This design was run with a modified .lib file in place of the original IHP SG13G2 PDK's. Gate delays, capacitances and power were changed (see the excerpt below), so these are not the results of the original IHP SG13G2. The PDK's .lef, .gds and wire RC files are unchanged.

==> config.mk <==
export PLATFORM = ihp-sg13g2
export DESIGN_NAME = tile_judge_flat
export DESIGN_NICKNAME = d
export VERILOG_FILES = /design/src/rtl/tile_pkg.sv /design/src/rtl/tile_judge_if.sv /design/src/rtl/tile_judge_step_timer.sv /design/src/rtl/tile_judge.sv /design/src/flat_wrapper.sv
export SDC_FILE = /design/constraint.sdc
export NUM_CORES = 1
export LEC_CHECK = 0
export ABC_AREA = 1
export BUFFER_PORTS_ARGS = -buffer_cell sg13g2_buf_2
export CORE_MARGIN = 20
export CORE_UTILIZATION = 30
export DETAILED_ROUTE_END_ITERATION = 7
export LIB_FILES = /design/modified/sg13g2_stdcell_typ_1p20V_25C.lib
export PLACE_DENSITY = 0.53
export SYNTH_ARGS = -nofsm -noshare
export SYNTH_HDL_FRONTEND = slang
export SYNTH_SLANG_ARGS = --single-unit
==> constraint.sdc <==
create_clock -name CLOCK_50 -period 1.2 [get_ports CLOCK_50]
set_input_delay 0.06 -clock CLOCK_50 [delete_from_list [all_inputs] [get_ports CLOCK_50]]
set_output_delay 0.06 -clock CLOCK_50 [all_outputs]
set_load 0.02 [all_outputs]
==> src/rtl/tile_pkg.sv <==
// rtl/tile_pkg.sv - shared scancodes, lane type, game states and scancode-to-lane mapping
package tile_pkg;

  typedef logic [2:0] lane_t;
  localparam lane_t LANE_EMPTY = 3'd0;

  localparam logic [7:0] SC_A     = 8'h1C;
  localparam logic [7:0] SC_S     = 8'h1B;
  localparam logic [7:0] SC_D     = 8'h23;
  localparam logic [7:0] SC_F     = 8'h2B;
  localparam logic [7:0] SC_SPACE = 8'h29;
  localparam logic [7:0] SC_BREAK = 8'hF0;
  localparam logic [7:0] SC_EXT   = 8'hE0;

  typedef enum logic [1:0] {IDLE, PLAY, WIN, LOSE} game_state_t;

  // Lanes beyond the configured lane count behave like unmapped keys.
  function automatic lane_t scan_to_lane(input logic [7:0] code, input int lanes);
    lane_t l;
    case (code)
      SC_A:     l = 3'd1;
      SC_S:     l = 3'd2;
      SC_D:     l = 3'd3;
      SC_F:     l = 3'd4;
      SC_SPACE: l = 3'd5;
      default:  l = LANE_EMPTY;
    endcase
    if (int'(l) > lanes) l = LANE_EMPTY;
    return l;
  endfunction

endpackage

==> src/rtl/tile_judge_if.sv <==
// rtl/tile_judge_if.sv - PS/2 byte stream from the keyboard receiver
interface tile_judge_if;
  logic [7:0] received_data;
  logic       received_data_en;

  modport master (output received_data, output received_data_en);
  modport slave  (input  received_data, input  received_data_en);
endinterface

==> src/rtl/tile_judge_step_timer.sv <==
// rtl/tile_judge_step_timer.sv - step timer, one-cycle tick on terminal count, frozen when disabled
module step_timer #(
  parameter int STEP_TICKS = 16667
) (
  input  logic clk,
  input  logic reset,
  input  logic enable,
  output logic tick
);

  localparam int CW = (STEP_TICKS > 1) ? $clog2(STEP_TICKS) : 1;
  localparam logic [CW-1:0] LAST = CW'(STEP_TICKS - 1);

  logic [CW-1:0] count;

  assign tick = enable && (count == LAST);

  always_ff @(posedge clk) begin
    if (reset)       count <= '0;
    else if (enable) count <= (count == LAST) ? '0 : count + 1'b1;
  end

endmodule

==> src/rtl/tile_judge.sv <==
// rtl/tile_judge.sv - chart sequencer and key judge; TILE_JUDGE_COMBO_EN adds combo counter and bonus
module tile_judge
  import tile_pkg::*;
#(
  parameter int               LANES      = 4,
  parameter int               DEPTH      = 75,
  parameter logic [DEPTH*3-1:0] CHART    = '0,
  parameter int               STEP_TICKS = 16667,
  parameter int               LIVES      = 3,
  parameter int               SCORE_W    = 10
) (
  input  logic                     CLOCK_50,
  input  logic                     reset,
  input  logic                     start,
  tile_judge_if.slave              kbd,
  output lane_t                    expected,
  output logic [$clog2(DEPTH)-1:0] step_idx,
  output logic [SCORE_W-1:0]       score,
  output logic [3:0]               lives,
  output logic                     hit,
  output logic                     miss,
  output logic                     win,
  output logic                     lose,
  output logic                     playing
`ifdef TILE_JUDGE_COMBO_EN
  ,
  output logic [7:0]               combo
`endif
);

  localparam int SW = $clog2(DEPTH);
  localparam logic [SW-1:0] LAST_STEP = SW'(DEPTH - 1);

  game_state_t state, state_nxt;
  lane_t expected_nxt, key_lane;
  logic [SW-1:0] step_nxt;
  logic [SCORE_W-1:0] score_nxt;
  logic [SCORE_W:0] score_sum;
  logic [3:0] lives_nxt;
  logic hit_nxt, miss_nxt, brk, brk_nxt, open, open_nxt;
  logic tick, make, key_hit, key_miss, exp_miss;
  logic [1:0] inc;
`ifdef TILE_JUDGE_COMBO_EN
  logic [7:0] combo_nxt;
`endif

  function automatic lane_t chart_at(input logic [SW-1:0] idx);
    return CHART[(DEPTH - 1 - int'(idx))*3 +: 3];
  endfunction

  step_timer #(.STEP_TICKS(STEP_TICKS)) u_timer (
    .clk(CLOCK_50), .reset(reset), .enable(state == PLAY), .tick(tick)
  );

  assign playing = (state == PLAY);
  assign win     = (state == WIN);
  assign lose    = (state == LOSE);

  always_comb begin
    state_nxt    = state;
    expected_nxt = expected;
    step_nxt     = step_idx;
    score_nxt    = score;
    lives_nxt    = lives;
    open_nxt     = open;
    brk_nxt      = brk;
    hit_nxt      = 1'b0;
    miss_nxt     = 1'b0;
    key_hit      = 1'b0;
    key_miss     = 1'b0;
    exp_miss     = 1'b0;
    inc          = 2'd1;
`ifdef TILE_JUDGE_COMBO_EN
    combo_nxt    = combo;
    if (combo >= 8'd8) inc = 2'd2;
`endif
    score_sum = {1'b0, score} + (SCORE_W+1)'(inc);

    // The byte after a break prefix is the released key and is never judged.
    key_lane = scan_to_lane(kbd.received_data, LANES);
    make = kbd.received_data_en && !brk &&
           (kbd.received_data != SC_BREAK) && (kbd.received_data != SC_EXT);
    if (kbd.received_data_en && kbd.received_data != SC_EXT)
      brk_nxt = brk ? 1'b0 : (kbd.received_data == SC_BREAK);

    case (state)
      IDLE: begin
        if (start) begin
          state_nxt    = PLAY;
          step_nxt     = '0;
          expected_nxt = chart_at('0);
          open_nxt     = 1'b1;
        end
      end
      PLAY: begin
        key_hit  = make && open && (expected != LANE_EMPTY) && (key_lane == expected);
        key_miss = make && !key_hit;
        exp_miss = tick && open && (expected != LANE_EMPTY) && !key_hit;
        if (key_hit) begin
          hit_nxt   = 1'b1;
          open_nxt  = 1'b0;
          score_nxt = score_sum[SCORE_W] ? '1 : score_sum[SCORE_W-1:0];
`ifdef TILE_JUDGE_COMBO_EN
          if (combo != 8'hFF) combo_nxt = combo + 8'd1;
`endif
        end
        if (tick) begin
          if (step_idx == LAST_STEP) begin
            state_nxt = WIN;
          end else begin
            step_nxt     = step_idx + 1'b1;
            expected_nxt = chart_at(step_idx + 1'b1);
            open_nxt     = 1'b1;
          end
        end
        // Key miss and expiry miss in one cycle cost a single life; losing overrides winning.
        if (key_miss || exp_miss) begin
          miss_nxt  = 1'b1;
          lives_nxt = lives - 4'd1;
`ifdef TILE_JUDGE_COMBO_EN
          combo_nxt = 8'd0;
`endif
          if (lives == 4'd1) state_nxt = LOSE;
        end
      end
      default: ;
    endcase
  end

  always_ff @(posedge CLOCK_50) begin
    if (reset) begin
      state    <= IDLE;
      expected <= LANE_EMPTY;
      step_idx <= '0;
      score    <= '0;
      lives    <= 4'(LIVES);
      hit      <= 1'b0;
      miss     <= 1'b0;
      brk      <= 1'b0;
      open     <= 1'b0;
`ifdef TILE_JUDGE_COMBO_EN
      combo    <= 8'd0;
`endif
    end else begin
      state    <= state_nxt;
      expected <= expected_nxt;
      step_idx <= step_nxt;
      score    <= score_nxt;
      lives    <= lives_nxt;
      hit      <= hit_nxt;
      miss     <= miss_nxt;
      brk      <= brk_nxt;
      open     <= open_nxt;
`ifdef TILE_JUDGE_COMBO_EN
      combo    <= combo_nxt;
`endif
    end
  end

endmodule
==> src/flat_wrapper.sv <==
// flat-port wrapper written by rule: the top's interface ports become plain ports
module tile_judge_flat import tile_pkg::*;
#(
  parameter int               LANES      = 4,
  parameter int               DEPTH      = 75,
  parameter logic [DEPTH*3-1:0] CHART    = '0,
  parameter int               STEP_TICKS = 16667,
  parameter int               LIVES      = 3,
  parameter int               SCORE_W    = 10
)
  (CLOCK_50, reset, start, expected, step_idx, score, lives, hit, miss, win, lose, playing, kbd_received_data, kbd_received_data_en);
  tile_judge_if kbd_i ();
  input  logic CLOCK_50;
  input  logic reset;
  input  logic start;
  output lane_t expected;
  output logic [$clog2(DEPTH)-1:0] step_idx;
  output logic [SCORE_W-1:0] score;
  output logic [3:0] lives;
  output logic hit;
  output logic miss;
  output logic win;
  output logic lose;
  output logic playing;
  input wire logic [$bits(kbd_i.received_data)-1:0] kbd_received_data;
  input wire logic [$bits(kbd_i.received_data_en)-1:0] kbd_received_data_en;
  assign kbd_i.received_data = kbd_received_data;
  assign kbd_i.received_data_en = kbd_received_data_en;
  tile_judge #(.LANES(LANES), .DEPTH(DEPTH), .CHART(CHART), .STEP_TICKS(STEP_TICKS), .LIVES(LIVES), .SCORE_W(SCORE_W)) u_core (.CLOCK_50(CLOCK_50), .reset(reset), .start(start), .kbd(kbd_i), .expected(expected), .step_idx(step_idx), .score(score), .lives(lives), .hit(hit), .miss(miss), .win(win), .lose(lose), .playing(playing));
endmodule
==> ihp-sg13g2_excerpts/config.mk <==
# Excerpt of ihp-sg13g2/config.mk
# The design's config.mk overrides what is set with ?=.
export DONT_USE_CELLS += \
sg13g2_lgcp_1 \
sg13g2_sighold \
sg13g2_slgcp_1 \
sg13g2_dfrbp_2
export CORE_MARGIN ?= 17.5
export PLACE_DENSITY ?= 0.65
export MIN_ROUTING_LAYER    ?= Metal2
export MAX_ROUTING_LAYER    ?= Metal5
==> ihp-sg13g2_excerpts/tech.lef <==
# Excerpt of ihp-sg13g2/lef/sg13g2_tech.lef
LAYER Metal2
  TYPE ROUTING ;
  DIRECTION VERTICAL ;
  PITCH 0.48 ;
  WIDTH 0.20 ;
END Metal2
LAYER Metal3
  TYPE ROUTING ;
  DIRECTION HORIZONTAL ;
  PITCH 0.42 ;
  WIDTH 0.20 ;
END Metal3
LAYER Metal4
  TYPE ROUTING ;
  DIRECTION VERTICAL ;
  PITCH 0.48 ;
  WIDTH 0.20 ;
END Metal4
LAYER Metal5
  TYPE ROUTING ;
  DIRECTION HORIZONTAL ;
  PITCH 0.42 ;
  WIDTH 0.20 ;
END Metal5
# Excerpt of ihp-sg13g2/lef/sg13g2_stdcell.lef
SITE CoreSite
  CLASS CORE ;
  SIZE 0.48 BY 3.78 ;
END CoreSite
==> ihp-sg13g2_excerpts/setRC.tcl <==
# Excerpt of ihp-sg13g2/setRC.tcl
# Resistance in kohm and capacitance in pF, per um of wire. Final timing uses extracted values instead.
set_layer_rc -layer Metal2 -resistance 2.53519E-03 -capacitance 1.69121E-04
set_layer_rc -layer Metal3 -resistance 1.54329E-03 -capacitance 1.82832E-04
set_layer_rc -layer Metal4 -resistance 6.31424E-04 -capacitance 1.66454E-04
set_layer_rc -layer Metal5 -resistance 6.84051E-04 -capacitance 8.57431E-05
set_wire_rc -signal -resistance 2.07259E-03 -capacitance 1.73072E-04
set_wire_rc -clock -resistance 2.48603E-03 -capacitance 1.44812E-04
==> ihp-sg13g2_excerpts/modified/cells.lib <==
/* modified .lib (not the original values) */
/* Excerpt of the modified library that the flow read. Cells: for some kinds of gate, the type with
   the most total area after synthesis of run 1. Some cells of the worst setup path after layout of
   run 1 are included. Delay tables are given for some arcs of that path, cut to the rows and
   columns near its slews and loads. The other tables are samples, cut to their first index points.
   Other cells, attributes and tables are omitted. */
/* /design/modified/sg13g2_stdcell_typ_1p20V_25C.lib (modified) */
library (sg13g2_stdcell_typ_1p20V_25C) {
  delay_model : table_lookup;
  capacitive_load_unit (1,pf);
  leakage_power_unit : "1pW";
  time_unit : "1ns";
  voltage_unit : "1V";
  nom_voltage : 1.2;
  power_lut_template (POWER_7x7ds1) {
    variable_1 : input_transition_time;
    variable_2 : total_output_net_capacitance;
  }
  lu_table_template (TIMING_DELAY_7x7ds1) {
    variable_1 : input_net_transition;
    variable_2 : total_output_net_capacitance;
  }
  power_lut_template (passive_POWER_7x1ds1) {
    variable_1 : input_transition_time;
  }
  cell (sg13g2_a21oi_1) {
    area : 9.072;
    cell_leakage_power : 49.2251;
    pin (Y) {
      direction : "output";
      function : "!((A1*A2)+B1)";
      timing () {
        related_pin : "A1";
        timing_sense : negative_unate;
        timing_type : combinational;
        cell_fall (TIMING_DELAY_7x7ds1) {
          index_1 ("0.0186, 0.0966, 0.174");
          index_2 ("0.001, 0.0234");
          values ( \
            "0.0469898, 0.15979", \
            "0.0816728, 0.209782", \
            "0.103371, 0.253751" \
          );
        }
      }
    }
    pin (A1) {
      direction : "input";
      capacitance : 0.00262211;
      rise_capacitance : 0.00259775;
      fall_capacitance : 0.00264647;
    }
    pin (A2) {
      direction : "input";
      capacitance : 0.00265306;
      rise_capacitance : 0.00269336;
      fall_capacitance : 0.00261275;
    }
    pin (B1) {
      direction : "input";
      capacitance : 0.00250411;
      rise_capacitance : 0.00256546;
      fall_capacitance : 0.00244278;
    }
  }
  cell (sg13g2_and3_1) {
    area : 12.7008;
    cell_leakage_power : 55.7316;
    pin (X) {
      direction : "output";
      function : "(A*B*C)";
      timing () {
        related_pin : "A";
        timing_sense : positive_unate;
        timing_type : combinational;
        cell_rise (TIMING_DELAY_7x7ds1) {
          index_1 ("0.0186, 0.0966, 0.174");
          index_2 ("0.001, 0.0234, 0.039");
          values ( \
            "0.0755163, 0.139027, 0.175956", \
            "0.102228, 0.166167, 0.203338", \
            "0.121673, 0.186902, 0.224091" \
          );
        }
      }
    }
    pin (A) {
      direction : "input";
      capacitance : 0.00215536;
      rise_capacitance : 0.00214931;
      fall_capacitance : 0.00216141;
    }
    pin (B) {
      direction : "input";
      capacitance : 0.00213725;
      rise_capacitance : 0.00217305;
      fall_capacitance : 0.00210145;
    }
    pin (C) {
      direction : "input";
      capacitance : 0.00214411;
      rise_capacitance : 0.00219012;
      fall_capacitance : 0.0020981;
    }
  }
  cell (sg13g2_buf_1) {
    area : 7.2576;
    cell_leakage_power : 78.3251;
    pin (X) {
      direction : "output";
      function : "A";
      timing () {
        related_pin : "A";
        timing_sense : positive_unate;
        timing_type : combinational;
        cell_rise (TIMING_DELAY_7x7ds1) {
          index_1 ("0.0186, 0.0966, 0.174");
          index_2 ("0.001, 0.0234, 0.039");
          values ( \
            "0.0442338, 0.10263, 0.141413", \
            "0.0738471, 0.132813, 0.171659", \
            "0.0923713, 0.151993, 0.190765" \
          );
        }
      }
    }
    pin (A) {
      direction : "input";
      capacitance : 0.00201442;
      rise_capacitance : 0.00204053;
      fall_capacitance : 0.0019883;
    }
  }
  cell (sg13g2_dfrbpq_1) {
    area : 48.9888;
    cell_leakage_power : 199.101;
    pin (Q) {
      direction : "output";
      function : "IQ";
      timing () {
        related_pin : "CLK";
        timing_sense : non_unate;
        timing_type : rising_edge;
        cell_fall (TIMING_DELAY_7x7ds1) {
          index_1 ("0.0186, 0.0966, 0.174");
          index_2 ("0.001, 0.0234");
          values ( \
            "0.109542, 0.148474", \
            "0.136245, 0.175266", \
            "0.154196, 0.193196" \
          );
        }
      }
    }
    pin (CLK) {
      direction : "input";
      capacitance : 0.00315744;
      rise_capacitance : 0.00338506;
      fall_capacitance : 0.00289187;
      internal_power () {
        rise_power (passive_POWER_7x1ds1) {
          index_1 ("0.0186, 0.0966, 0.174");
          values ( \
            "0.0082851, 0.00799537, 0.00801517" \
          );
        }
      }
    }
    pin (D) {
      direction : "input";
      capacitance : 0.00161837;
      rise_capacitance : 0.00160686;
      fall_capacitance : 0.00162988;
    }
    pin (RESET_B) {
      direction : "input";
      capacitance : 0.00579879;
      rise_capacitance : 0.00581011;
      fall_capacitance : 0.00578935;
    }
    ff (IQ,IQN) {
      clear : "RESET_B'";
      clocked_on : "CLK";
      next_state : "D";
    }
  }
  cell (sg13g2_inv_1) {
    area : 5.4432;
    cell_leakage_power : 41.5821;
    pin (Y) {
      direction : "output";
      function : "!(A)";
      internal_power () {
        related_pin : "A";
        rise_power (POWER_7x7ds1) {
          index_1 ("0.0186, 0.0966");
          index_2 ("0.001, 0.0234");
          values ( \
            "0.000926206, 0.00119104", \
            "0.000925931, 0.00104362" \
          );
        }
      }
    }
    pin (A) {
      direction : "input";
      capacitance : 0.00235131;
      rise_capacitance : 0.00239374;
      fall_capacitance : 0.00230888;
    }
  }
  cell (sg13g2_inv_4) {
    area : 10.8864;
    pin (Y) {
      direction : "output";
      function : "!(A)";
      timing () {
        related_pin : "A";
        timing_sense : negative_unate;
        timing_type : combinational;
        cell_rise (TIMING_DELAY_7x7ds1) {
          index_1 ("0.0186, 0.0966");
          index_2 ("0.001, 0.0936, 0.156");
          values ( \
            "0.0120312, 0.0607749, 0.0920275", \
            "0.0223675, 0.0913133, 0.123775" \
          );
        }
      }
    }
    pin (A) {
      direction : "input";
      capacitance : 0.0092013;
      rise_capacitance : 0.00936629;
      fall_capacitance : 0.00903624;
    }
  }
  cell (sg13g2_nand2_1) {
    area : 7.2576;
    cell_leakage_power : 50.3723;
    pin (Y) {
      direction : "output";
      function : "!(A*B)";
      timing () {
        related_pin : "A";
        timing_sense : negative_unate;
        timing_type : combinational;
        cell_rise (TIMING_DELAY_7x7ds1) {
          index_1 ("0.0186, 0.0966, 0.174");
          index_2 ("0.001, 0.0234, 0.039");
          values ( \
            "0.0261257, 0.0998893, 0.14961", \
            "0.0502614, 0.14894, 0.200435", \
            "0.0623062, 0.187804, 0.245449" \
          );
        }
      }
    }
    pin (A) {
      direction : "input";
      capacitance : 0.00236646;
      rise_capacitance : 0.00240066;
      fall_capacitance : 0.00233226;
    }
    pin (B) {
      direction : "input";
      capacitance : 0.00244206;
      rise_capacitance : 0.00253874;
      fall_capacitance : 0.00234536;
    }
  }
  cell (sg13g2_nor2_1) {
    area : 7.2576;
    cell_leakage_power : 38.1448;
    pin (Y) {
      direction : "output";
      function : "!(A+B)";
      timing () {
        related_pin : "A";
        timing_sense : negative_unate;
        timing_type : combinational;
        cell_fall (TIMING_DELAY_7x7ds1) {
          index_1 ("0.0186, 0.0966, 0.174");
          index_2 ("0.001, 0.0234, 0.039");
          values ( \
            "0.016597, 0.0505953, 0.0734296", \
            "0.0339482, 0.081343, 0.10588", \
            "0.0438985, 0.104706, 0.133354" \
          );
        }
      }
      internal_power () {
        related_pin : "B";
        rise_power (POWER_7x7ds1) {
          index_1 ("0.0186, 0.0966, 0.174");
          index_2 ("0.001, 0.0234, 0.039");
          values ( \
            "0.00141704, 0.00168208, 0.00168367", \
            "0.00136412, 0.0015214, 0.00154393", \
            "0.00146187, 0.00150737, 0.00151945" \
          );
        }
      }
    }
    pin (A) {
      direction : "input";
      capacitance : 0.00322312;
      rise_capacitance : 0.00319291;
      fall_capacitance : 0.00325333;
    }
    pin (B) {
      direction : "input";
      capacitance : 0.0030942;
      rise_capacitance : 0.00317234;
      fall_capacitance : 0.00301606;
    }
  }
  cell (sg13g2_o21ai_1) {
    area : 9.072;
    cell_leakage_power : 55.7216;
    pin (Y) {
      direction : "output";
      function : "!((A1+A2)*B1)";
      timing () {
        related_pin : "A1";
        timing_sense : negative_unate;
        timing_type : combinational;
        cell_rise (TIMING_DELAY_7x7ds1) {
          index_1 ("0.0186, 0.0966");
          index_2 ("0.001, 0.0234");
          values ( \
            "0.0594889, 0.199028", \
            "0.08486, 0.227868" \
          );
        }
      }
    }
    pin (A1) {
      direction : "input";
      capacitance : 0.00387728;
      rise_capacitance : 0.00398381;
      fall_capacitance : 0.00377076;
    }
    pin (A2) {
      direction : "input";
      capacitance : 0.00384169;
      rise_capacitance : 0.00405667;
      fall_capacitance : 0.00362671;
    }
    pin (B1) {
      direction : "input";
      capacitance : 0.00369107;
      rise_capacitance : 0.00379456;
      fall_capacitance : 0.00358759;
    }
  }
  cell (sg13g2_tiehi) {
    area : 7.2576;
    cell_leakage_power : 38.3236;
    pin (L_HI) {
      direction : "output";
      function : "1";
    }
  }
  cell (sg13g2_xnor2_1) {
    area : 14.5152;
    cell_leakage_power : 87.6452;
    pin (Y) {
      direction : "output";
      function : "!(A^B)";
      timing () {
        related_pin : "A";
        timing_sense : non_unate;
        timing_type : combinational;
        cell_rise (TIMING_DELAY_7x7ds1) {
          index_1 ("0.0186, 0.0966");
          index_2 ("0.001, 0.0234");
          values ( \
            "0.0516763, 0.177094", \
            "0.0778409, 0.207654" \
          );
        }
      }
    }
    pin (A) {
      direction : "input";
      capacitance : 0.00545314;
      rise_capacitance : 0.00548533;
      fall_capacitance : 0.00542094;
    }
    pin (B) {
      direction : "input";
      capacitance : 0.00493566;
      rise_capacitance : 0.00495632;
      fall_capacitance : 0.004915;
    }
  }
}
Results with the modified .lib:
; ---- Use of the excerpt's cells after synthesis of run 1
[synth_cells_by_type]
columns = cell_type, n, total_area_um2
row1 = dfrbpq_1, 41, 2008.5
row2 = nor2_1, 64, 464.5
row3 = inv_1, 37, 201.4
row4 = a21oi_1, 11, 99.8
row5 = buf_1, 7, 50.8
row6 = and3_1, 3, 38.1
row7 = nand2_1, 5, 36.3
row8 = xnor2_1, 2, 29.0
row9 = inv_4, 2, 21.8
row10 = o21ai_1, 1, 9.1
row11 = tiehi, 1, 7.3
row12 = types not in the excerpt (13), 70, 696.7
row13 = total, 244, 3663.3

; ---- Cell delays on the worst setup path of the routed design of run 1
; With extracted wires. A load is pins plus wire; the timer also models wire resistance, so a delay can differ from the table's value at that load.
[layout_path_start]
path_type = reg-to-reg
launch_clk_at_ns = 0.1957
[layout_arcs]
columns = cell_type, arc, edges, input_wire_delay_ns, input_slew_ns, fanout, load_cap_pF, cell_delay_ns
row1 = dfrbpq_1, CLK -> Q, rise -> fall, 0.0000, 0.0418, 2, 0.0132, 0.1387
row2 = inv_4, A -> Y, fall -> rise, 0.0001, 0.0347, 2, 0.0106, 0.0196
row3 = nor2_2, B -> Y, rise -> fall, 0.0000, 0.0150, 4, 0.0230, 0.0298
row4 = inv_4, A -> Y, fall -> rise, 0.0002, 0.0326, 4, 0.0192, 0.0241
row5 = buf_1, A -> X, rise -> rise, 0.0000, 0.0205, 6, 0.0268, 0.1116
row6 = buf_1, A -> X, rise -> rise, 0.0002, 0.1026, 5, 0.0194, 0.1236
row7 = nor2_1, A -> Y, rise -> fall, 0.0000, 0.0776, 2, 0.0072, 0.0419
row8 = nor2_1, B -> Y, fall -> rise, 0.0001, 0.0280, 1, 0.0028, 0.0323
row9 = inv_1, A -> Y, rise -> fall, 0.0000, 0.0282, 1, 0.0065, 0.0258
row10 = nor2_2, A -> Y, fall -> rise, 0.0000, 0.0195, 5, 0.0170, 0.0577
row11 = buf_1, A -> X, rise -> rise, 0.0002, 0.0573, 8, 0.0325, 0.1399
row12 = a21oi_1, A1 -> Y, rise -> fall, 0.0004, 0.1228, 1, 0.0043, 0.1091
row13 = nor2_1, B -> Y, fall -> rise, 0.0000, 0.0735, 1, 0.0023, 0.0393
[layout_capture]
arrival_time_ns = 1.0906
t_required_ns = 1.3186
slack_ns = 0.2280

Results with the modified .lib:
==> results of run 1 <==
[registers in the layout, summed over array words and instances (netlist names)]
name,cells
u_core.lives,4
u_core.hit,1
u_core.u_timer.count,15
u_core.score,10
u_core.state,2
u_core.miss,1
u_core.brk,1
u_core.step_idx,7
[worst max-delay path, delay by kind of cell (launching register included)]
family / cells / cell delay (ps)
buffers and inverters: 6 / 440
AND/OR/NAND/NOR: 5 / 200
flip-flops: 1 / 140
AO/OA/AOI/OAI: 1 / 110
[synth_stat cells, drive strengths merged]
master  count  share of area [%]
a21o        1               0.35
a21oi      11                2.7
and3        3                1.0
buf         9                2.2
dfrbpq     41                 55
inv        42                6.7
nand2       6                1.3
nand3       2               0.50
nand4       2               0.59
nor2       66                 13
nor2b      16                4.0
nor3       35                9.1
nor4        5                2.1
o21ai       1               0.25
tiehi       1               0.20
tielo       1               0.20
xnor2       2               0.79
[metal layers]
metal | vias up | share of wire [%]
Metal5 | - | 0
Metal4 | 0 | 0
Metal3 | 0 | 47
Metal2 | 652 | 53
Metal1 | 936 | -
[power by group]
part           switching (uW)  internal, uW
Clock                     349           272
Combinational            72.6          20.4
Sequential               5.79          1390
Total                     427          1680
[cells by family after synthesis]
kind of cell / count (synthesis) / share of synthesized area (%)
flip-flops: 41 / 54.8
AO/OA/AOI/OAI: 13 / 3.32
buffers and inverters: 51 / 8.87
other: 2 / 0.396
XOR/XNOR: 2 / 0.792
AND/OR/NAND/NOR: 135 / 31.8
[final timing paths]
| check | depth (start not counted) | to | start | slack (ps) |
|---|---|---|---|---|
| worst max-delay path | 12 | u_core.step_idx[3] | u_core.state[0] | 230 |
| worst min-delay path | 2 | u_core.lives[3] | reset | 10 |
| worst max register to register | 12 | u_core.step_idx[3] | u_core.state[0] | 230 |
| worst min register to register | 1 | u_core.score[2] | u_core.score[2] | 190 |
[final cells by class]
cell class	count	area [um^2]
Clock buffer	16	232
Fill cell	797	7110
Inverter	42	245
Multi-Input combinational cell	150	1320
Sequential cell	41	2010
Tie cell	45	327
Timing Repair Buffer	45	394
[metrics by stage]
step	total power [uW]	hold WS (ps)	area (um^2)	setup slack (ps)	utilization (%)
2_1_floorplan	1480	160	3980	380	-
3_3_place_gp	1500	181	4290	263	36.9
3_5_place_dp	1500	182	4290	233	36.9
4_1_cts	2130	2.48	4520	224	38.9
5_1_grt	2200	4.94	4520	96.1	38.9
6_report	2110	9.59	4520	228	38.9
==> key figures, run 1 <==
Status
  • Run status: complete, no violations

Layout
  • Commonest non-fill, non-tap cells in the layout: 64 x nor2_1, 41 x dfrbpq_1, 41 x tiehi, 37 x inv_1, 37 x buf_2
  • Most common cell after layout, fill and taps aside: nor2_1
  • Proportion of layout cells with a drive suffix above 1: 19.2%
  • NumNets Final: 346
  • Synth-to-Final Area Change: 23.4%
  • Final Non-Filler Cells: 339
  • N_diodes: 0

Drt
  • DR WL Metal4: 0 um
  • Initial DRC count: 46
  • Via count: 1,588
  • Via-to-Cell Ratio: 4.68
  • # DRC: 0
  • Final ANT Viol Nets: 0
  • Final wirelength: 5.84 mm
  • DRT Metal2 WL: 3.08 mm
  • Drt wl/cell: 17.2 um
  • DR pass1 iterations: 4
  • Metal3 Wirelength: 2.75 mm

Setup path
  • CP Data Required Time: 1320 ps
  • Slowest CP cell: dfrbpq_1
  • Critical-path cell list: inv_4, nor2_2, inv_4, buf_1, buf_1, nor2_1, nor2_1, inv_1, nor2_2, buf_1, a21oi_1, nor2_1
  • CP Launch Type: flip-flop
  • CP arrival: 1090 ps
  • CP Capture Type: flip-flop
  • CP Class: flip-flop to flip-flop
  • Critical path's largest stage delay: 140 ps
  • Crit-path max FO: 8

Floorplanning
  • Starting density of the core: 31.5%
  • Core area: 11,600 um^2
  • I/O Pins: 41
  • DIE AREA: 22,700 um^2
  • Tap cells: 0
  • Die width: 151 um
  • Die extent in y: 151 um
  • FP Rows: 28

Synthesis
  • #FFs+latches synth: 41
  • Ys Warns: 1
  • Gate count of the mapped netlist: 244
  • Mapped Area: 3660 um^2
  • Synth unique cells: 24
  • Sequential element share of the synthesized area: 54.8%
  • Post-Syn Area per Cell: 15.0 um^2

STA
  • Max_slew headroom: 93.6%
  • Setup violators final: 0
  • Achievable clock frequency: 1.03 GHz
  • Pins over their fanout limit: 0
  • Least-Margin Pin Slew: 160 ps
  • Final worst-path cycle share: 81.0%
  • Slew Viols, Final: 0
  • Clk_skew: 6.91 ps
  • Hold Fails Final Rpt: 0
  • Min Clock Period, post-route: 972 ps
  • Setup tns final: 0 ps
  • RSZ-0062 raised after global routing: false

Global routing
  • Pin count of the biggest net entering global routing: 9
  • Initial antenna violation count: 0
  • Remaining Overflow, GRT: 0
  • Total track usage: 3.90%
  • GR Util Metal4: 0%
  • Metal2 usage in global routing: 9.27%
  • Number of global-route vias before repair: 1,714
  • Metal3 Resource Use GR: 6.60%
  • GR peak layer: Metal2
  • First-pass GRT wire length: 9.80 mm

Place
  • Dpl hpwl: 4.73 mm
  • PortBufs: 37
  • Placed insts: 323
  • Final GP Congestion: 0.525

Clock network
  • Hold_buf cts: 0
  • Clk Latency, worst-skew pair: 200 ps
  • Htree depth: 3
  • Postcts setup bufs: 0
  • TritonCTS sink count: 41
  • CTS tree: built
  • Clk buf depth: 2
  • PostCTS Resize Cnt: 0
  • Root buffer cell: buf_4
  • Clock transition at path regs: 50 ps
  • TritonCTS buffer count: 9

Power
  • Leak: 0.289 uW
  • VDD IR max: 3.78 mV
  • PD cells: 466 nW/um^2

Flow run
  • Number of max-cap violations: 0

Worst hold path
  • Worst hold path type: input pin to flip-flop
Power figures use the tool's default switching activity.
==> inputs of run 2 (changes only) <==
==> constraint.sdc (replaced) <==
create_clock -name CLOCK_50 -period 0.9 [get_ports CLOCK_50]
set_input_delay 0.045 -clock CLOCK_50 [delete_from_list [all_inputs] [get_ports CLOCK_50]]
set_output_delay 0.045 -clock CLOCK_50 [all_outputs]
set_load 0.02 [all_outputs]
Results with the modified .lib:
==> run 2 against run 1 <==
Die area did not move. Non-clock buffer count rose by 12. Sequential power is 34% higher. Highest routed layer is now Metal4.
==> key figures, run 2 (synthesis results as in run 1) <==
Layout
  • Register Area: 2010 um^2
  • N_diodes: 0
  • Synth-to-Final Area Change: 28.2%
  • Final Non-Filler Cells: 351
  • Proportion of layout cells with a drive suffix above 1: 24.2%
  • Filler instances: 765
  • Number of flip-flops in the largest register: 15
  • NumNets Final: 358
  • Final core occ: 40.4%
  • Area of the multi-input gates: 1360 um^2
  • Commonest non-fill, non-tap cells in the layout: 62 x nor2_1, 41 x tiehi, 39 x buf_2, 38 x dfrbpq_1
  • Top reg by flops: u_core.u_timer.count
  • Top flop regs: u_core.u_timer.count (15), u_core.score (10), u_core.step_idx (7)
  • Most common cell after layout, fill and taps aside: nor2_1

Setup path
  • CP bufs+invs: 2
  • Slowest CP cell: dfrbpq_2
  • Critical path's largest stage delay: 140 ps
  • R2r startpoint: u_core.u_timer.count[11]
  • RR Endpoint: u_core.step_idx[4]
  • CP Data Required Time: 1020 ps
  • Crit-path max FO: 8
  • CP Class: flip-flop to flip-flop
  • Worst path most repeated cell: nor2_1
  • CP arrival: 970 ps
  • Reg2reg setup slack: 40 ps
  • Critical-path cell list: inv_4, nand4_1, nor2_1, nand2_2, nor2b_2, nor2_2, buf_8, nor2_1, a21oi_1, nor2_1
  • Reg2Reg Depth: 10
  • CP Capture Type: flip-flop
  • CP top delay family: simple AND/OR/NAND/NOR gates
  • CP Launch Type: flip-flop

Place
  • PortBufs: 37
  • Final GP Congestion: 0.524
  • Dpl hpwl: 4.75 mm
  • Placed insts: 328

Global routing
  • Pin count of the biggest net entering global routing: 9
  • Number of global-route vias before repair: 1,692
  • Total track usage: 3.93%
  • First-pass GRT wire length: 9.75 mm
  • Remaining Overflow, GRT: 0
  • Initial antenna violation count: 0

Clock network
  • Clk buf depth: 2
  • TritonCTS sink count: 41
  • Clk Latency, worst-skew pair: 200 ps
  • Root buffer cell: buf_4
  • Clock transition at path regs: 40 ps
  • Htree depth: 3
  • TritonCTS buffer count: 9
  • CTS tree: built

Drt
  • Metal3 Wirelength: 2.88 mm
  • # DRC: 0
  • Final ANT Viol Nets: 0
  • DR WL Metal4: 13 um
  • Via count: 1,658
  • DR pass1 iterations: 4
  • Drt wl/cell: 17.6 um
  • Initial DRC count: 66
  • DRT Metal2 WL: 3.29 mm
  • Final wirelength: 6.18 mm
  • Via-to-Cell Ratio: 4.72

Worst hold path
  • Hold_sp: kbd_received_data_en
  • Worst hold path type: input pin to flip-flop
  • Worst hold stages: 4
  • Worst Hold End: u_core.brk

STA
  • Achievable clock frequency: 1.16 GHz
  • Setup violators final: 0
  • Max_slew headroom: 93.9%
  • Min Clock Period, post-route: 859 ps
  • Final worst-path cycle share: 95.5%
  • Least-Margin Pin Slew: 154 ps
  • Pins over their fanout limit: 0
  • Hold Fails Final Rpt: 0
  • Slew Viols, Final: 0
  • Clk_skew: 5.24 ps
  • RSZ-0062 raised after global routing: true

Floorplanning
  • I/O Pins: 41
  • DIE AREA: 22,700 um^2
  • Starting density of the core: 31.5%
  • Die width: 151 um
  • Die extent in y: 151 um
  • Tap cells: 0
  • FP Rows: 28
  • Core area: 11,600 um^2

Power
  • Leak: 0.286 uW
  • PD cells: 602 nW/um^2
  • VDD IR max: 8.78 mV

Flow run
  • Number of max-cap violations: 0

Status
  • Run status: complete, no violations
==> run 2: changes by cell type in the layout (fill, tap and decap cells not counted), moves of 3 or more <==
cell,previous run,this run
inv_2,3,7
inv_1,37,32
a21oi_1,11,8
a21oi_2,0,3
dfrbpq_2,0,3
buf_1,8,16
dfrbpq_1,41,38
==> run 2: cell type report <==
cell class | instances | area share (%)
inverters | 42 | 5.48
tie cells | 45 | 6.95
flip-flops and latches | 41 | 42.9
repair buffers | 57 | 10.9
multi-input cells | 150 | 28.9
clock buffers | 16 | 4.94
==> run 2: timing repair <==
action / 4_1_cts / 5_1_grt
hold endpoints to repair: 2 / 0
endpoints found under the setup margin: 0 / 8
hold buffers: 1 / 0
setup buffers: 0 / 6
gates resized for setup: 0 / 18
==> run 2: metal layers <==
metal,part of all wire [%],GRT usage (%),up-vias
Metal5,0,0,-
Metal4,0.21,0,0
Metal3,47,7.06,6
Metal2,53,8.82,691
Metal1,-,-,961
==> run 2: worst max path at each step <==
| stage | slack [ps] | cells past startpoint | from | to |
|---|---|---|---|---|
| after floorplan | 80 | 13 | u_core.state[0] | u_core.u_timer.count[14] |
| after global placement | 30 | 10 | u_core.u_timer.count[11] | u_core.step_idx[4] |
| after detailed placement | 30 | 10 | u_core.u_timer.count[11] | u_core.step_idx[2] |
| after CTS | 20 | 10 | u_core.u_timer.count[10] | u_core.step_idx[1] |
| after global routing | -30 | 11 | u_core.u_timer.count[3] | u_core.step_idx[3] |
| final | 40 | 10 | u_core.u_timer.count[11] | u_core.step_idx[4] |
==> run 2: stage by stage <==
step	setup WS, ps	hold WS [ps]	total power, uW	cell area, um^2	TNS (ps)
floorplan	80.0	145	1970	3980	0
global placement	30.9	181	2010	4350	0
detailed placement	29.8	182	2010	4350	0
CTS	23.0	5.82	2870	4590	0
global route	-27.4	26.9	2970	4700	-54.6
finish	40.8	16.4	2830	4700	0
==> run 2: power breakdown <==
part,internal [uW],switching (uW),total (uW)
clock network,362,465,827
logic,35.0,105,140
registers,1850,8.55,1860
==> run 2: worst register-to-register path, stage by stage, from the launching register on <==
cell and delay [ps]:
dfrbpq_2 140, inv_4 20, nand4_1 140, nor2_1 60
nand2_2 80, nor2b_2 70, nor2_2 70, buf_8 90
nor2_1 20, a21oi_1 70, nor2_1 30
==> inputs of run 3 (changes only) <==
==> constraint.sdc (replaced) <==
create_clock -name CLOCK_50 -period 1 [get_ports CLOCK_50]
set_input_delay 0.05 -clock CLOCK_50 [delete_from_list [all_inputs] [get_ports CLOCK_50]]
set_output_delay 0.05 -clock CLOCK_50 [all_outputs]
set_load 0.02 [all_outputs]
Results with the modified .lib:
==> run 3 against run 2 <==
Critical path depth grew 3. Flip-flop and latch count is the same. Final cell count shrank 1.7%. Clock skew is essentially flat. Core utilization shrank 0.92 points. Count of clock-buffer cells in the layout is the same. Via count shrank 1.8%. Worst setup slack gained 32 ps.
==> key figures, run 3 (synthesis results as in run 1) <==
Status
  • Run status: complete, no violations

Clock network
  • Clk buf depth: 2
  • Clock transition at path regs: 40 ps
  • Root buffer cell: buf_4
  • TritonCTS buffer count: 9
  • CTS tree: built
  • TritonCTS sink count: 41
  • Clk Latency, worst-skew pair: 200 ps
  • Htree depth: 3

Layout
  • Proportion of layout cells with a drive suffix above 1: 19.7%
  • Synth-to-Final Area Change: 25.3%
  • Filler instances: 783
  • Top reg by flops: u_core.u_timer.count
  • Final Non-Filler Cells: 345
  • Most common cell after layout, fill and taps aside: nor2_1
  • N_diodes: 0
  • Top flop regs: u_core.u_timer.count (15), u_core.score (10), u_core.step_idx (7)
  • Register Area: 2010 um^2
  • Number of flip-flops in the largest register: 15
  • Commonest non-fill, non-tap cells in the layout: 64 x nor2_1, 41 x tiehi, 40 x dfrbpq_1, 37 x inv_1, 37 x buf_2
  • Area of the multi-input gates: 1320 um^2
  • NumNets Final: 352

Global routing
  • First-pass GRT wire length: 9.75 mm
  • Total track usage: 3.94%
  • Remaining Overflow, GRT: 0
  • Pin count of the biggest net entering global routing: 9
  • Initial antenna violation count: 0
  • Number of global-route vias before repair: 1,715

Place
  • Placed insts: 322
  • PortBufs: 37
  • Dpl hpwl: 4.67 mm
  • Final GP Congestion: 0.524

STA
  • Slew Viols, Final: 0
  • Pins over their fanout limit: 0
  • Setup violators final: 0
  • Hold slack: 16.6 ps
  • Hold Fails Final Rpt: 0
  • Max_slew headroom: 94.1%
  • RSZ-0062 raised after global routing: true
  • Final worst-path cycle share: 92.8%
  • Clk_skew: 5.70 ps
  • Least-Margin Pin Slew: 149 ps
  • Achievable clock frequency: 1.08 GHz
  • Min Clock Period, post-route: 928 ps
  • Setup tns final: 0 ps

Drt
  • DR pass1 iterations: 4
  • Final ANT Viol Nets: 0
  • Final wirelength: 5.95 mm
  • DRT Metal2 WL: 3.12 mm
  • Initial DRC count: 72
  • DR WL Metal4: 65 um
  • Via count: 1,628
  • Via-to-Cell Ratio: 4.72
  • Drt wl/cell: 17.3 um
  • Metal3 Wirelength: 2.77 mm
  • # DRC: 0

Floorplanning
  • Die width: 151 um
  • Tap cells: 0
  • DIE AREA: 22,700 um^2
  • Core area: 11,600 um^2
  • Die extent in y: 151 um
  • I/O Pins: 41
  • FP Rows: 28
  • Starting density of the core: 31.5%

Setup path
  • Slowest CP cell: dfrbpq_2
  • CP arrival: 1050 ps
  • Worst path most repeated cell: inv_2
  • CP bufs+invs: 5
  • Critical-path cell list: inv_4, nor2_2, inv_4, nor3_2, inv_2, nor4_2, inv_2, nor4_2, inv_2, nor3_2, nor2b_1, nor2_1, nor2b_1
  • CP Class: flip-flop to flip-flop
  • Reg2reg setup slack: 70 ps
  • Crit-path max FO: 8
  • CP Launch Type: flip-flop
  • CP Capture Type: flip-flop
  • Critical path's largest stage delay: 140 ps
  • CP Data Required Time: 1120 ps
  • CP top delay family: simple AND/OR/NAND/NOR gates

Power
  • VDD IR max: 3.11 mV
  • PD cells: 553 nW/um^2
  • Leak: 0.288 uW

Worst hold path
  • Worst hold path type: input pin to flip-flop

Flow run
  • Number of max-cap violations: 0
-- run 3: changes by cell type in the layout (fill, tap and decap cells not counted), sizes merged --
cell	before	now
buf	72	66
-- run 3: repair_timing --
action	4_1_cts	5_1_grt
setup buffers	0	6
endpoints found under the setup margin	0	6
endpoints found under the hold margin	2	0
hold buffers	1	0
gates resized for setup	0	3
-- run 3: metrics by stage --
step                area (um^2)  total power [uW]  worst slack (ps)  util [%]
finish                     4590              2540              72.4      39.5
floorplan                  3980              1770               180         -
CTS                        4530              2570              80.8      39.0
global placement           4280              1800               101      36.8
global route               4590              2660             -7.95      39.5
detailed placement         4280              1810              89.3      36.8
-- run 3: cell type report --
cell class                 count  share of cell area, %
sequential                    41                   43.8
inverter                      42                   5.34
timing repair buffer          51                   9.88
tie                           45                   7.11
clock buffer                  16                   5.06
multi-input combinational    150                   28.8
-- run 3: worst paths after layout --
path                        start                        to  cells after the start
max               u_core.state[0]  u_core.u_timer.count[14]                     13
min reg2reg       u_core.score[5]           u_core.score[5]                      1
max reg2reg       u_core.state[0]  u_core.u_timer.count[14]                     13
min          kbd_received_data_en                u_core.brk                      4
-- run 3: routing by layer --
layer   share of wire [%]  track usage (%)  vias up
Metal1                  -                -      949
Metal4                1.1           0.0828        0
Metal2                 52             9.27      663
Metal3                 46             6.68       16
Metal5                  0                0        -
-- run 3: power by group --
| group | internal (uW) | switching, uW | total [uW] |
|---|---|---|---|
| clock network | 326 | 423 | 749 |
| logic | 27.7 | 88.9 | 117 |
| registers | 1670 | 6.70 | 1670 |
| total | 2020 | 518 | 2540 |
-- run 3: worst reg2reg max path, stage delays in order, from the launching register on --
cell	delay [ps]
dfrbpq_2	140
inv_4	20
nor2_2	60
inv_4	40
nor3_2	80
inv_2	40
nor4_2	130
inv_2	50
nor4_2	110
inv_2	40
nor3_2	60
nor2b_1	30
nor2_1	40
nor2b_1	20
